[src/rtl/serial_to_parallel_conv.sv]
// Serial-to-parallel stage: deserializes an MSB-first bit stream into bytes and arms
// Latency: a byte's last bit sampled at edge E appears on data_out/byte_stb after E.
// Backpressure: none; one bit is consumed every clk, outputs are held between strobes.
module serial_to_parallel_conv #(
  parameter logic [7:0]  COM_SYMBOL = 8'hBC,
  parameter int unsigned COM_COUNT  = 4
) (
  input  logic       clk,
  input  logic       reset,
  input  logic       data_in,
  output logic [7:0] data_out,
  output logic       valid_out,
  output logic       byte_stb,
  output logic       active
);

  typedef enum logic {SEARCH = 1'b0, ACTIVE = 1'b1} state_t;

  localparam logic [3:0] COM_TARGET = 4'(COM_COUNT);

  logic [2:0] bit_cnt;
  logic [6:0] shift;
  logic [7:0] b;
  logic       boundary;
  logic       is_com;
  logic [3:0] com_cnt;
  logic [3:0] com_cnt_nxt;
  logic [3:0] com_cnt_inc;
  state_t     state;
  state_t     state_nxt;

  logic [7:0] data_out_nxt;
  logic       valid_out_nxt;
  logic       byte_stb_nxt;

  // Byte being completed this cycle: the seven held bits plus the incoming one.
  assign b           = {shift, data_in};
  assign boundary    = (bit_cnt == 3'd7);
  assign is_com      = (b == COM_SYMBOL);
  assign com_cnt_inc = com_cnt + 4'd1;

  // Bit framing: the byte boundary is fixed by reset release, never realigned.
  always_ff @(posedge clk) begin
    if (reset) begin
      bit_cnt <= 3'd0;
      shift   <= 7'd0;
    end else begin
      bit_cnt <= bit_cnt + 3'd1;
      shift   <= b[6:0];
    end
  end

  // FSM state and COM run-length register.
  always_ff @(posedge clk) begin
    if (reset) begin
      state   <= SEARCH;
      com_cnt <= 4'd0;
    end else begin
      state   <= state_nxt;
      com_cnt <= com_cnt_nxt;
    end
  end

  // Next state: count consecutive COM bytes in SEARCH; ACTIVE is sticky until reset.
  always_comb begin
    state_nxt   = state;
    com_cnt_nxt = com_cnt;
    if (boundary && state == SEARCH) begin
      if (is_com) begin
        if (com_cnt_inc == COM_TARGET) begin
          state_nxt   = ACTIVE;
          com_cnt_nxt = 4'd0;
        end else begin
          com_cnt_nxt = com_cnt_inc;
        end
      end else begin
        com_cnt_nxt = 4'd0;
      end
    end
  end

  // Output next-values: only boundaries seen while already ACTIVE are emitted, so the
  // byte that completes the arming COM run is swallowed.
  always_comb begin
    data_out_nxt  = data_out;
    valid_out_nxt = valid_out;
    byte_stb_nxt  = 1'b0;
    if (boundary && state == ACTIVE) begin
      data_out_nxt  = b;
      valid_out_nxt = !is_com;
      byte_stb_nxt  = 1'b1;
    end
  end

  // Registered outputs; active tracks the FSM on the same edge it changes.
  always_ff @(posedge clk) begin
    if (reset) begin
      data_out  <= 8'h00;
      valid_out <= 1'b0;
      byte_stb  <= 1'b0;
      active    <= 1'b0;
    end else begin
      data_out  <= data_out_nxt;
      valid_out <= valid_out_nxt;
      byte_stb  <= byte_stb_nxt;
      active    <= (state_nxt == ACTIVE);
    end
  end

endmodule

[config.mk]
export PLATFORM = ihp-sg13g2
export DESIGN_NAME = serial_to_parallel_conv
export DESIGN_NICKNAME = d
export VERILOG_FILES = /design/src/rtl/serial_to_parallel_conv.sv
export SDC_FILE = /design/constraint.sdc
export NUM_CORES = 1
export LEC_CHECK = 0
export BUFFER_PORTS_ARGS = -buffer_cell sg13g2_buf_4
export CAP_MARGIN = 20
export CORE_MARGIN = 17
export CORE_UTILIZATION = 50
export DETAILED_ROUTE_END_ITERATION = 8
export PLACE_DENSITY = 0.75
export SETUP_SLACK_MARGIN = 0.05
export SYNTH_ARGS = -nofsm -noshare
export SYNTH_HDL_FRONTEND = slang
export SYNTH_SLANG_ARGS = --single-unit
[constraint.sdc]
create_clock -name clk -period 0.8 [get_ports clk]
set_input_delay 0.08 -clock clk [delete_from_list [all_inputs] [get_ports clk]]
set_output_delay 0.08 -clock clk [all_outputs]
set_load 0.02 [all_outputs]
# --- After elaboration in Yosys (flattened, before gate mapping) ---
# Cells that the tools add are included.
word_totals:
  register_bits: 25
  output_inout_bits: 11
  input_bits: 3
  elab_cells: 20
classes:
  mux: 3
  bitwise: 1
  n_eq_ne: 3
  reduce_logical: 4
  add_sub_neg: 2
ops:
  columns: ["cell", "count"]
  rows:
  - ["equality test 8 bit (second input constant)", 1]
  - ["2-to-1 mux 4 bit", 2]
  - ["adder 4 x 1 -> 4 bit (second input constant)", 1]
  - ["equality test 4 x 3 -> 1 bit (second input constant)", 1]
  - ["adder 3 x 1 -> 3 bit (second input constant)", 1]
  - ["equality test 3 bit (second input constant)", 1]
  - ["AND reduction 3 bit", 1]
  - ["logical AND 1 bit", 2]
  - ["zero test 1 bit", 1]
  - ["2-to-1 mux 1 bit", 1]
  - ["inverter 1 bit", 1]

# --- Longest topological paths before layout ---
# Gate-level depths: netlist of the first run.
logic_depth:
  word_depth: 4
  depth_mapped: 5
  depth_no_buf: 4

# --- Worst setup path before layout of the first run ---
# Ideal clock, no wire load.
synth_path:
  kind: "reg-to-reg"
  startpoint: "register, netlist name active"
  endpoint: "register valid_out"
  required_time_ns: 0.675
  arrival_time_ns: 0.740
  period_less_slack_ns: 0.865
  n_path_buf: 1
  setup_ns: 0.125
  path_slack_ns: -0.065
  path_stages_with_launch: 5
  cell_sequence: "dfrbpq_1 > nand4_1 > buf_1 > o21ai_1 > nor2b_1"
synth_rtl:
  columns: ["element", "line", "source"]
  rows:
  - ["end signal: assignment", "104", "valid_out <= valid_out_nxt;"]
  - ["end: declaration", "12", "output logic valid_out,"]

# --- Final worst setup path of the first run ---
layout_path:
  startpoint: "register shift[6]"
  endpoint: "register com_cnt[0]"
layout_between:
  elab_chain_len: 2
layout_rtl:
  columns: ["element", "line", "source"]
  rows:
  - ["start: declaration", "22", "logic [6:0] shift;"]
  - ["start signal: assignment", "49", "shift <= b[6:0];"]
  - ["equality test 8 bit", "39", "assign is_com = (b == COM_SYMBOL);"]
  - ["2-to-1 mux 4 bit", "69", "if (is_com) begin"]
  - ["end signal: assignment", "60", "com_cnt <= com_cnt_nxt;"]
  - ["end: declaration", "26", "logic [3:0] com_cnt;"]
# Every way passes these cells.
# A chain may end at the register's enable or synchronous reset.

==> results of run 1 <==
[logic make-up after synthesis]
kind of cell | after synthesis | share of synthesized area [%]
AND/OR/NAND/NOR | 61 | 26.67
flip-flops | 25 | 61.65
AO/OA/AOI/OAI | 16 | 7.485
buffers and inverters | 7 | 2.375
XOR/XNOR | 2 | 1.461
other | 1 | 0.3653
[cells in the final DEF (no fill, tap or decap), types with 7 or more instances in the layout]
cell / instances
buf_1: 21
dfrbpq_2: 7
tiehi: 25
nand2_1: 13
nor2b_1: 9
dfrbpq_1: 18
buf_4: 15
nand2_2: 9
a21oi_2: 9
[path summary, 6_finish.rpt]
check / cells past startpoint / to / slack [ns]
max: 5 / com_cnt[0] / -0.06
min: 2 / valid_out / 0.03
max reg2reg: 5 / com_cnt[0] / -0.06
min reg2reg: 2 / data_out[1] / 0.32
[critical path: cells and delay by family (launching register included)]
kind	cells	cell delay, ns
and+or+nand+nor	3	0.39
DFF	1	0.21
AOI/OAI and AO/OA	1	0.06
buffers and inverters	1	0.09
[sequential cells by signal, summed over array words and instances, names as in the netlist]
signal and flops:
data_out 8, bit_cnt 3, shift 7, com_cnt 4, byte_stb 1, valid_out 1, active 1
[power by group through the flow]
stage                     clock [mW]  sequential (mW)  combinational [mW]
after floorplan                    0             1.74              0.0391
after global placement             0             1.74              0.0612
after detailed placement           0             1.74              0.0621
after CTS                      0.408             1.70              0.0636
after global routing           0.467             1.70              0.0788
final                          0.392             1.71              0.0695
[timing repair]
action                                  in CTS  in global routing
pin swaps                                    8                 11
setup buffers                                7                  4
resized for setup                            7                 24
endpoints found under the setup margin      15                 15
[through the flow]
stage,TNS (ns),area (sq um)
after CTS,-0.2385,2604
final,-0.3248,2765
after floorplan,-0.02293,2175
after global routing,-1.105,2765
after detailed placement,-0.1649,2457
after global placement,-0.003853,2457
[area by class of cell]
type / instances / area, sq um / area share [%]
timing repair buffer: 39 / 426.4 / 15.42
clock buffer: 5 / 45.36 / 1.640
clock inverter: 3 / 16.33 / 0.5906
multi-input combinational: 79 / 841.9 / 30.45
sequential: 25 / 1237 / 44.75
tie: 25 / 181.4 / 6.562
inverter: 3 / 16.33 / 0.5906
[routing by layer]
| layer | vias to the layer above | GRT usage (%) | part of all wire, % |
|---|---|---|---|
| Metal1 | 497 | - | - |
| Metal2 | 405 | 14.54 | 56 |
| Metal3 | 22 | 8.003 | 40 |
| Metal4 | 0 | 0 | 3.4 |
| Metal5 | - | 0 | 0 |
==> results.py, run 1 <==
metrics = {
    "timing": {
        "final.setup_skew_ns": 0.004649,
        "finalSetupViolCount": 12,
        "setup_slack_ns": -0.06205,
        "final_hold_viol_count": 0,
        "finalCriticalPeriod_ns": 0.8620,
        "rsz0062_at_grt": "true",
        "timing.fmax_ghz": 1.160,
        "worstMarginPinSlew_ns": 0.2143,
        "slew_headroom_pct": 91.45,
        "drv_fanout": 0,
        "drv_slew": 0,
        "worst_hold_slack_ns": 0.02897,
        "fin_crit_sh_pct": 107.8,
    },
    "pwr": {
        "seqPwrFrac_pct": 78.7,
        "power_density_nw_per_um2": 784.3,
        "p_int_mw": 1.862,
        "switching_share_pct": 14.15,
        "comb_power_share_pct": 3.2,
        "p_sw_mw": 0.3068,
        "leakagePower_nw": 76.63,
        "ir_drop_mv": 4.531,
        "total_power_mw": 2.169,
        "p_clk_share_pct": 18.1,
    },
    "hold_path": {
        "hold_path.class": "input port to flop",
        "hp-start": "reset",
    },
    "global_route": {
        "grt_usage_pct": 5.417,
        "antenna_found_initial": 0,
        "grt_pass1_vias": 926,
        "grt_max_degree": 9,
        "grt.overflow.total": 0,
        "grt_pass1_wl_um": 5428,
    },
    "clocking": {
        "clock-sinks": 25,
        "cts_made_buffers": 5,
        "clk_root_buffer_cell": "buf_2",
        "htree_levels": 2,
        "hold_buffers": 0,
        "cts.clk_slew.worst_paths_ns": 0.07,
        "clock_path_buffers": 2,
        "tritoncts": "done",
        "clk_latency_ns": 0.20,
    },
    "setup_path": {
        "critPathLaunch": "shift[6]",
        "crit_path_end_kind": "flop",
        "start_kind": "flop",
        "crit_fanout": 4,
        "timing.rr.start": "shift[6]",
        "slowest_stage": "and4_2",
        "cp.required_ns": 0.88,
        "crit_chain": "nor2b_2 > and4_2 > buf_1 > nand2_2 > a21oi_2",
        "worstSetupPathType": "flop to flop",
        "cpPeakStageDelay_ns": 0.22,
        "critPathArrivalTime_ns": 0.94,
    },
    "synthesis": {
        "netlist_area_sq_um": 1987,
        "avgSynthCellArea_sq_um": 17.74,
        "ys_seq_elements": 25,
        "ys_warn_count": 1,
        "yosysUniqueCellTypes": 22,
        "synth_top_area_share_pct": 61.65,
        "yosys-top-cells-count": "dfrbpq_1 (25), nand2_1 (22), nor2b_1 (12)",
        "synth.most_common_cell": "dfrbpq_1",
        "synthFlopType": "dfrbpq_1",
        "syn_inst": 112,
        "synth_area_leaders": "dfrbpq_1 (62%), nand2_1 (8.0%), nor2b_1 (5.5%)",
        "yosysSeqAreaShare_pct": 61.65,
        "yosys.area.top_type": "dfrbpq_1",
    },
    "run_status": {
        "violations": "negative setup slack",
        "outcome": "finished, violations left",
    },
    "final_layout": {
        "layout-drive-gt1-share_pct": 32.40,
        "areaGrowthSynthToFinish_pct": 39.18,
        "stdcell_count": 179,
        "finish.utilization_pct": 73.27,
        "fillers": 176,
        "n_antenna_cell": 0,
        "final_nets": 181,
    },
    "floorplan": {
        "coreArea_sq_um": 3774,
        "die_w_um": 97.04,
        "fp.dieH_um": 97.04,
        "n_tap_cell": 0,
        "die_area_sq_um": 9416,
        "ios": 14,
        "start_util_pct": 52.64,
        "rows": 16,
    },
    "drt": {
        "dr.pass1.iters": 4,
        "wl_metal2_um": 1915,
        "vias": 924,
        "routed_wl_um": 3392,
        "wl_metal3_um": 1361,
        "post_drt_via_cell_ratio": 5.162,
        "antenna_left": 0,
        "dr_wl_metal4_um": 115,
        "drc_errors": 0,
        "drtIter0Drc": 49,
        "wl_per_cell_um": 18.95,
    },
    "placed_design": {
        "gp_congestion": 0.4355,
        "placedCellCount": 160,
        "place_ws_ns": -0.05556,
        "portBuffers": 13,
        "hpwl_um": 2390,
    },
    "flow_run": {
        "cap_violations": 0,
    },
}
No activity file was read; power rests on OpenSTA's default activity.
==> run 2, diff against run 1 <==
--- a/config.mk
+++ b/config.mk
@@ -7,10 +7,10 @@
 export LEC_CHECK = 0
 export BUFFER_PORTS_ARGS = -buffer_cell sg13g2_buf_4
 export CAP_MARGIN = 20
-export CORE_MARGIN = 17
-export CORE_UTILIZATION = 50
+export CORE_AREA = 17 17 80 83
 export DETAILED_ROUTE_END_ITERATION = 8
-export PLACE_DENSITY = 0.75
+export DIE_AREA = 0 0 97 100
+export PLACE_DENSITY = 0.74
 export SETUP_SLACK_MARGIN = 0.05
 export SYNTH_ARGS = -nofsm -noshare
 export SYNTH_HDL_FRONTEND = slang
==> constraint.sdc (replaced) <==
create_clock -name clk -period 0.9 [get_ports clk]
set_input_delay 0.09 -clock clk [delete_from_list [all_inputs] [get_ports clk]]
set_output_delay 0.09 -clock clk [all_outputs]
set_load 0.02 [all_outputs]
==> run 2 against run 1 <==
  * The run now ends clean
  * Critical path depth did not move
  * Worst setup slack gained 0.092 ns
  * Core utilization is 1.6 points lower
  * Final cell count down 3.4%
  * Sequential share of layout area rose by 1.0 points
  * First-iteration DRC count decreased by 29%
  * Power fell by 11%
  * Combinational power decreased by 15%
  * Global-route usage is 0.28 points lower
  * Die area grew 3.0%
  * Hold slack improved by 0.0039 ns
  * Non-clock buffer count fell by 6
  * Critical path type unchanged
==> results.py, run 2 (synthesized netlist as in run 1, its figures left out) <==
metrics = {
    "floorplan": {
        "start_util_pct": 52.64,
        "ios": 14,
        "n_tap_cell": 0,
        "coreArea_sq_um": 3774,
        "die_w_um": 97,
        "die_area_sq_um": 9700,
        "fp.dieH_um": 100,
        "rows": 16,
    },
    "drt": {
        "drtIter0Drc": 35,
        "wl_per_cell_um": 19.16,
        "vias": 911,
        "dr.pass1.iters": 4,
        "post_drt_via_cell_ratio": 5.266,
        "routed_wl_um": 3315,
        "antenna_left": 0,
        "drc_errors": 0,
    },
    "timing": {
        "finalCriticalPeriod_ns": 0.8696,
        "final.setup_skew_ns": 0.009575,
        "rsz0062_at_grt": "true",
        "slew_headroom_pct": 92.61,
        "fin_crit_sh_pct": 96.62,
        "timing.fmax_ghz": 1.150,
        "worstMarginPinSlew_ns": 0.1853,
        "drv_slew": 0,
        "finalSetupViolCount": 0,
        "final_hold_viol_count": 0,
        "drv_fanout": 0,
    },
    "global_route": {
        "grt_usage_pct": 5.137,
        "antenna_found_initial": 0,
        "metal3_usage_pct": 7.140,
        "grt_max_degree": 9,
        "grt.overflow.total": 0,
        "grt_pass1_wl_um": 5205,
        "grt_pass1_vias": 863,
        "grt-busiest-layer": "Metal2",
        "grtUsagemetal4_pct": 0,
        "globalRoutemetal2Util_pct": 14.54,
    },
    "final_layout": {
        "largest_register_ffs": 8,
        "n_antenna_cell": 0,
        "areaGrowthSynthToFinish_pct": 36.07,
        "layout_commonest_cell": "tiehi",
        "final_nets": 175,
        "largestRegisters": "data_out: 8 flops, shift: 7 flops, com_cnt: 4 flops",
        "top_register": "data_out",
        "layout-drive-gt1-share_pct": 31.21,
        "final_cell_mix": "tiehi (25), dfrbpq_1 (18), nand2_1 (15), buf_4 (15), buf_1 (14)",
        "stdcell_area_sq_um": 2703,
    },
    "run_status": {
        "outcome": "finished, final reports clean",
    },
    "pwr": {
        "ir_drop_mv": 5.766,
        "power_density_nw_per_um2": 713.8,
        "leakagePower_nw": 83.95,
        "total_power_mw": 1.930,
    },
    "clocking": {
        "cts.clk_slew.worst_paths_ns": 0.07,
        "htree_levels": 2,
        "clk_latency_ns": 0.21,
        "cts_made_buffers": 5,
        "clock_path_buffers": 2,
        "hold_buffers": 0,
        "clock-sinks": 25,
        "tritoncts": "done",
        "clk_root_buffer_cell": "buf_2",
    },
    "setup_path": {
        "cp.required_ns": 0.98,
        "crit_path_end_kind": "flop",
        "start_kind": "flop",
        "crit_fanout": 4,
        "critPathArrivalTime_ns": 0.95,
        "worstSetupPathType": "flop to flop",
    },
    "placed_design": {
        "dpl_cell_area_sq_um": 2393,
        "portBuffers": 13,
        "hpwl_um": 2305,
        "gp_congestion": 0.4400,
    },
    "flow_run": {
        "cap_violations": 0,
    },
    "hold_path": {
        "hold_path.class": "input port to flop",
    },
}
==> run 2: final cells by class <==
cell class	instances	area, sq um
Clock buffer	5	45.36
Clock inverter	3	16.33
Fill cell	166	1071
Inverter	3	16.33
Multi-Input combinational cell	79	821.9
Sequential cell	25	1237
Tie cell	25	181.4
Timing Repair Buffer	33	384.7
==> run 2: where the power goes <==
group | internal [mW] | switching [mW]
Sequential | 1.51 | 0.00832
Clock | 0.122 | 0.232
Combinational | 0.0226 | 0.0365
==> run 2: worst paths after layout <==
path / startpoint / to / slack, ns / cells after the start
max: shift[4] / com_cnt[0] / 0.03 / 5
min: reset / bit_cnt[0] / 0.03 / 2
max reg2reg: shift[4] / com_cnt[0] / 0.03 / 5
min reg2reg: shift[4] / shift[5] / 0.30 / 1
==> run 2: critical path, cell delays in order (launching register included) <==
cell and delay [ns]:
dfrbpq_2 0.21, nor2b_2 0.11, and4_2 0.21, buf_1 0.08
nand2_1 0.06, a21oi_1 0.08
==> run 2: timing repair <==
item	4_1_cts	5_1_grt
endpoints found under the setup margin	13	15
pin swaps	5	13
gates resized for setup	12	22
setup buffers	5	5
==> run 2: stage by stage <==
stage	hold slack (ns)	setup slack [ns]	instances	TNS [ns]	util, %
CTS	0.02015	0.03318	168	0	67.64
floorplan	0.1801	0.06528	136	0	-
finish	0.03292	0.03042	173	0	71.63
global route	0.005433	-0.03480	173	-0.04307	71.63
detailed placement	0.2457	-0.01990	155	-0.01990	63.41
global placement	0.2471	0.01271	155	0	63.41
==> run 2: layer usage <==
metal / vias to the layer above / wire length [um]
Metal5: - / 0
Metal4: 0 / 94
Metal2: 400 / 1836
Metal1: 487 / -
Metal3: 24 / 1384
==> run 3, diff against run 2 <==
--- a/config.mk
+++ b/config.mk
@@ -5,7 +5,7 @@
 export SDC_FILE = /design/constraint.sdc
 export NUM_CORES = 1
 export LEC_CHECK = 0
-export BUFFER_PORTS_ARGS = -buffer_cell sg13g2_buf_4
+export BUFFER_PORTS_ARGS = -buffer_cell sg13g2_buf_2
 export CAP_MARGIN = 20
 export CORE_AREA = 17 17 80 83
 export DETAILED_ROUTE_END_ITERATION = 8
==> run 3 against run 2 <==
  * Worst setup slack got worse by 0.032 ns
  * Count of clock-buffer cells in the layout stayed put
  * Die area is the same
  * The flow now finishes with violations (negative setup slack)
  * Clock power is 1% lower
  * Final area fell by 4.3%
  * Global-route usage grew 0.089 points
  * Largest cell class unchanged
  * Sequential power barely moved
  * Flip-flop and latch count unchanged
  * Highest routed layer is now Metal5
  * Core utilization is 3.1 points lower
  * Power is 0.10% lower
==> results.py, run 3 (synthesized netlist as in run 1, its figures left out) <==
metrics = {
    "run_status": {
        "outcome": "finished, violations left",
        "violations": "negative setup slack",
    },
    "timing": {
        "worstMarginPinSlew_ns": 0.1505,
        "worst_hold_slack_ns": 0.05026,
        "fin_tns_setup_ns": -0.001348,
        "drv_slew": 0,
        "slew_headroom_pct": 94.00,
        "final.setup_skew_ns": 0.009667,
        "rsz0062_at_grt": "true",
        "fin_crit_sh_pct": 100.1,
        "setup_slack_ns": -0.001348,
        "timing.fmax_ghz": 1.109,
        "drv_fanout": 0,
        "finalSetupViolCount": 1,
        "finalCriticalPeriod_ns": 0.9013,
        "final_hold_viol_count": 0,
    },
    "final_layout": {
        "stdcell_count": 174,
        "top_register": "data_out",
        "layout_commonest_cell": "tiehi",
        "largest_register_ffs": 8,
        "n_antenna_cell": 0,
        "areaGrowthSynthToFinish_pct": 30.23,
        "largestRegisters": "data_out: 8 flops, shift: 7 flops, com_cnt: 4 flops",
        "final_cell_mix": "tiehi (25), buf_2 (22), dfrbpq_1 (21)",
        "stdcell_area_sq_um": 2587,
        "final_nets": 176,
        "finish.utilization_pct": 68.56,
        "layout-drive-gt1-share_pct": 23.56,
    },
    "placed_design": {
        "placedCellCount": 157,
        "hpwl_um": 2403,
        "portBuffers": 13,
        "place_ws_ns": -0.04857,
        "gp_congestion": 0.4523,
        "dpl_cell_area_sq_um": 2339,
    },
    "drt": {
        "drtIter0Drc": 87,
        "drc_errors": 0,
        "dr.pass1.iters": 6,
        "vias": 921,
        "wl_per_cell_um": 19.51,
        "wl_metal2_um": 2032,
        "dr_wl_metal4_um": 78,
        "post_drt_via_cell_ratio": 5.293,
        "wl_metal3_um": 1281,
        "routed_wl_um": 3394,
        "antenna_left": 0,
    },
    "floorplan": {
        "ios": 14,
        "coreArea_sq_um": 3774,
        "start_util_pct": 52.64,
        "rows": 16,
        "die_area_sq_um": 9700,
        "fp.dieH_um": 100,
        "die_w_um": 97,
        "n_tap_cell": 0,
    },
    "pwr": {
        "power_density_nw_per_um2": 745.1,
        "leakagePower_nw": 83.97,
        "total_power_mw": 1.928,
        "ir_drop_mv": 4.076,
    },
    "flow_run": {
        "cap_violations": 0,
    },
    "setup_path": {
        "worstReg2RegEnd": "com_cnt[0]",
        "timing.rr.start": "bit_cnt[1]",
        "cp.required_ns": 0.99,
        "start_kind": "flop",
        "cp-endpoint": "com_cnt[0]",
        "crit_family": "simple AND/OR/NAND/NOR gates",
        "crit_fanout": 5,
        "cpPeakStageDelay_ns": 0.20,
        "critical_path_depth": 7,
        "r2r_slack_ns": -0.001,
        "crit_chain": "nand3_1 > buf_4 > buf_8 > buf_8 > nor3_2 > nand2_1 > a21oi_2",
        "critPathArrivalTime_ns": 0.99,
        "cp.buffers_inverters": 3,
        "rr_worst_depth": 7,
        "crit_path_end_kind": "flop",
        "critPathLaunch": "bit_cnt[1]",
        "worstSetupPathType": "flop to flop",
        "cp_common_cell": "buf_8",
        "slowest_stage": "dfrbpq_1",
    },
    "clocking": {
        "cts_made_buffers": 5,
        "clock-sinks": 25,
        "clock_path_buffers": 2,
        "htree_levels": 2,
        "clk_root_buffer_cell": "buf_2",
        "cts.clk_slew.worst_paths_ns": 0.08,
        "tritoncts": "done",
        "clk_latency_ns": 0.20,
    },
    "global_route": {
        "grt_pass1_vias": 929,
        "grt_usage_pct": 5.226,
        "grtUsagemetal4_pct": 0,
        "grt_pass1_wl_um": 5342,
        "grt_max_degree": 9,
        "globalRoutemetal2Util_pct": 14.65,
        "grt-busiest-layer": "Metal2",
        "metal3_usage_pct": 7.368,
        "antenna_found_initial": 0,
        "grt.overflow.total": 0,
    },
    "hold_path": {
        "holdPathStages": 2,
        "hold_path.class": "input port to flop",
    },
}
[run 3: changes by cell type in the layout (fill, tap and decap cells not counted), sizes merged]
cell and delta:
buf +1
[run 3: report_power, final]
group / internal (mW) / switching [mW]
combinational: 0.0266 / 0.0391
sequential: 1.51 / 0.00613
clock: 0.122 / 0.228
[run 3: worst min-delay path by stage]
| stage | from | endpoint |
|---|---|---|
| 6_report | reset | com_cnt[0] |
| 5_1_grt | reset | com_cnt[0] |
| 4_1_cts | reset | com_cnt[0] |
| 3_5_place_dp | reset | com_cnt[0] |
| 3_3_place_gp | reset | com_cnt[0] |
| 2_1_floorplan | data_in | shift[0] |
[run 3: cell type report]
type                            instances  area [sq um]
Multi-Input combinational cell         79         754.8
Sequential cell                        25          1232
Fill cell                             195          1187
Tie cell                               25         181.4
Inverter                                3         16.33
Timing Repair Buffer                   34         341.1
Clock buffer                            5         45.36
Clock inverter                          3         16.33
[run 3: what timing repair did]
item / 4_1_cts / 5_1_grt
setup buffers: 5 / 4
pin swaps: 3 / 9
hold buffers: 0 / 0
resized for setup: 7 / 13
setup endpoints to repair: 14 / 16
[run 3: routing by layer]
metal	part of all wire [%]	vias to the layer above
Metal1	-	490
Metal2	60	398
Metal3	38	31
Metal4	2.3	2
Metal5	0.029	-
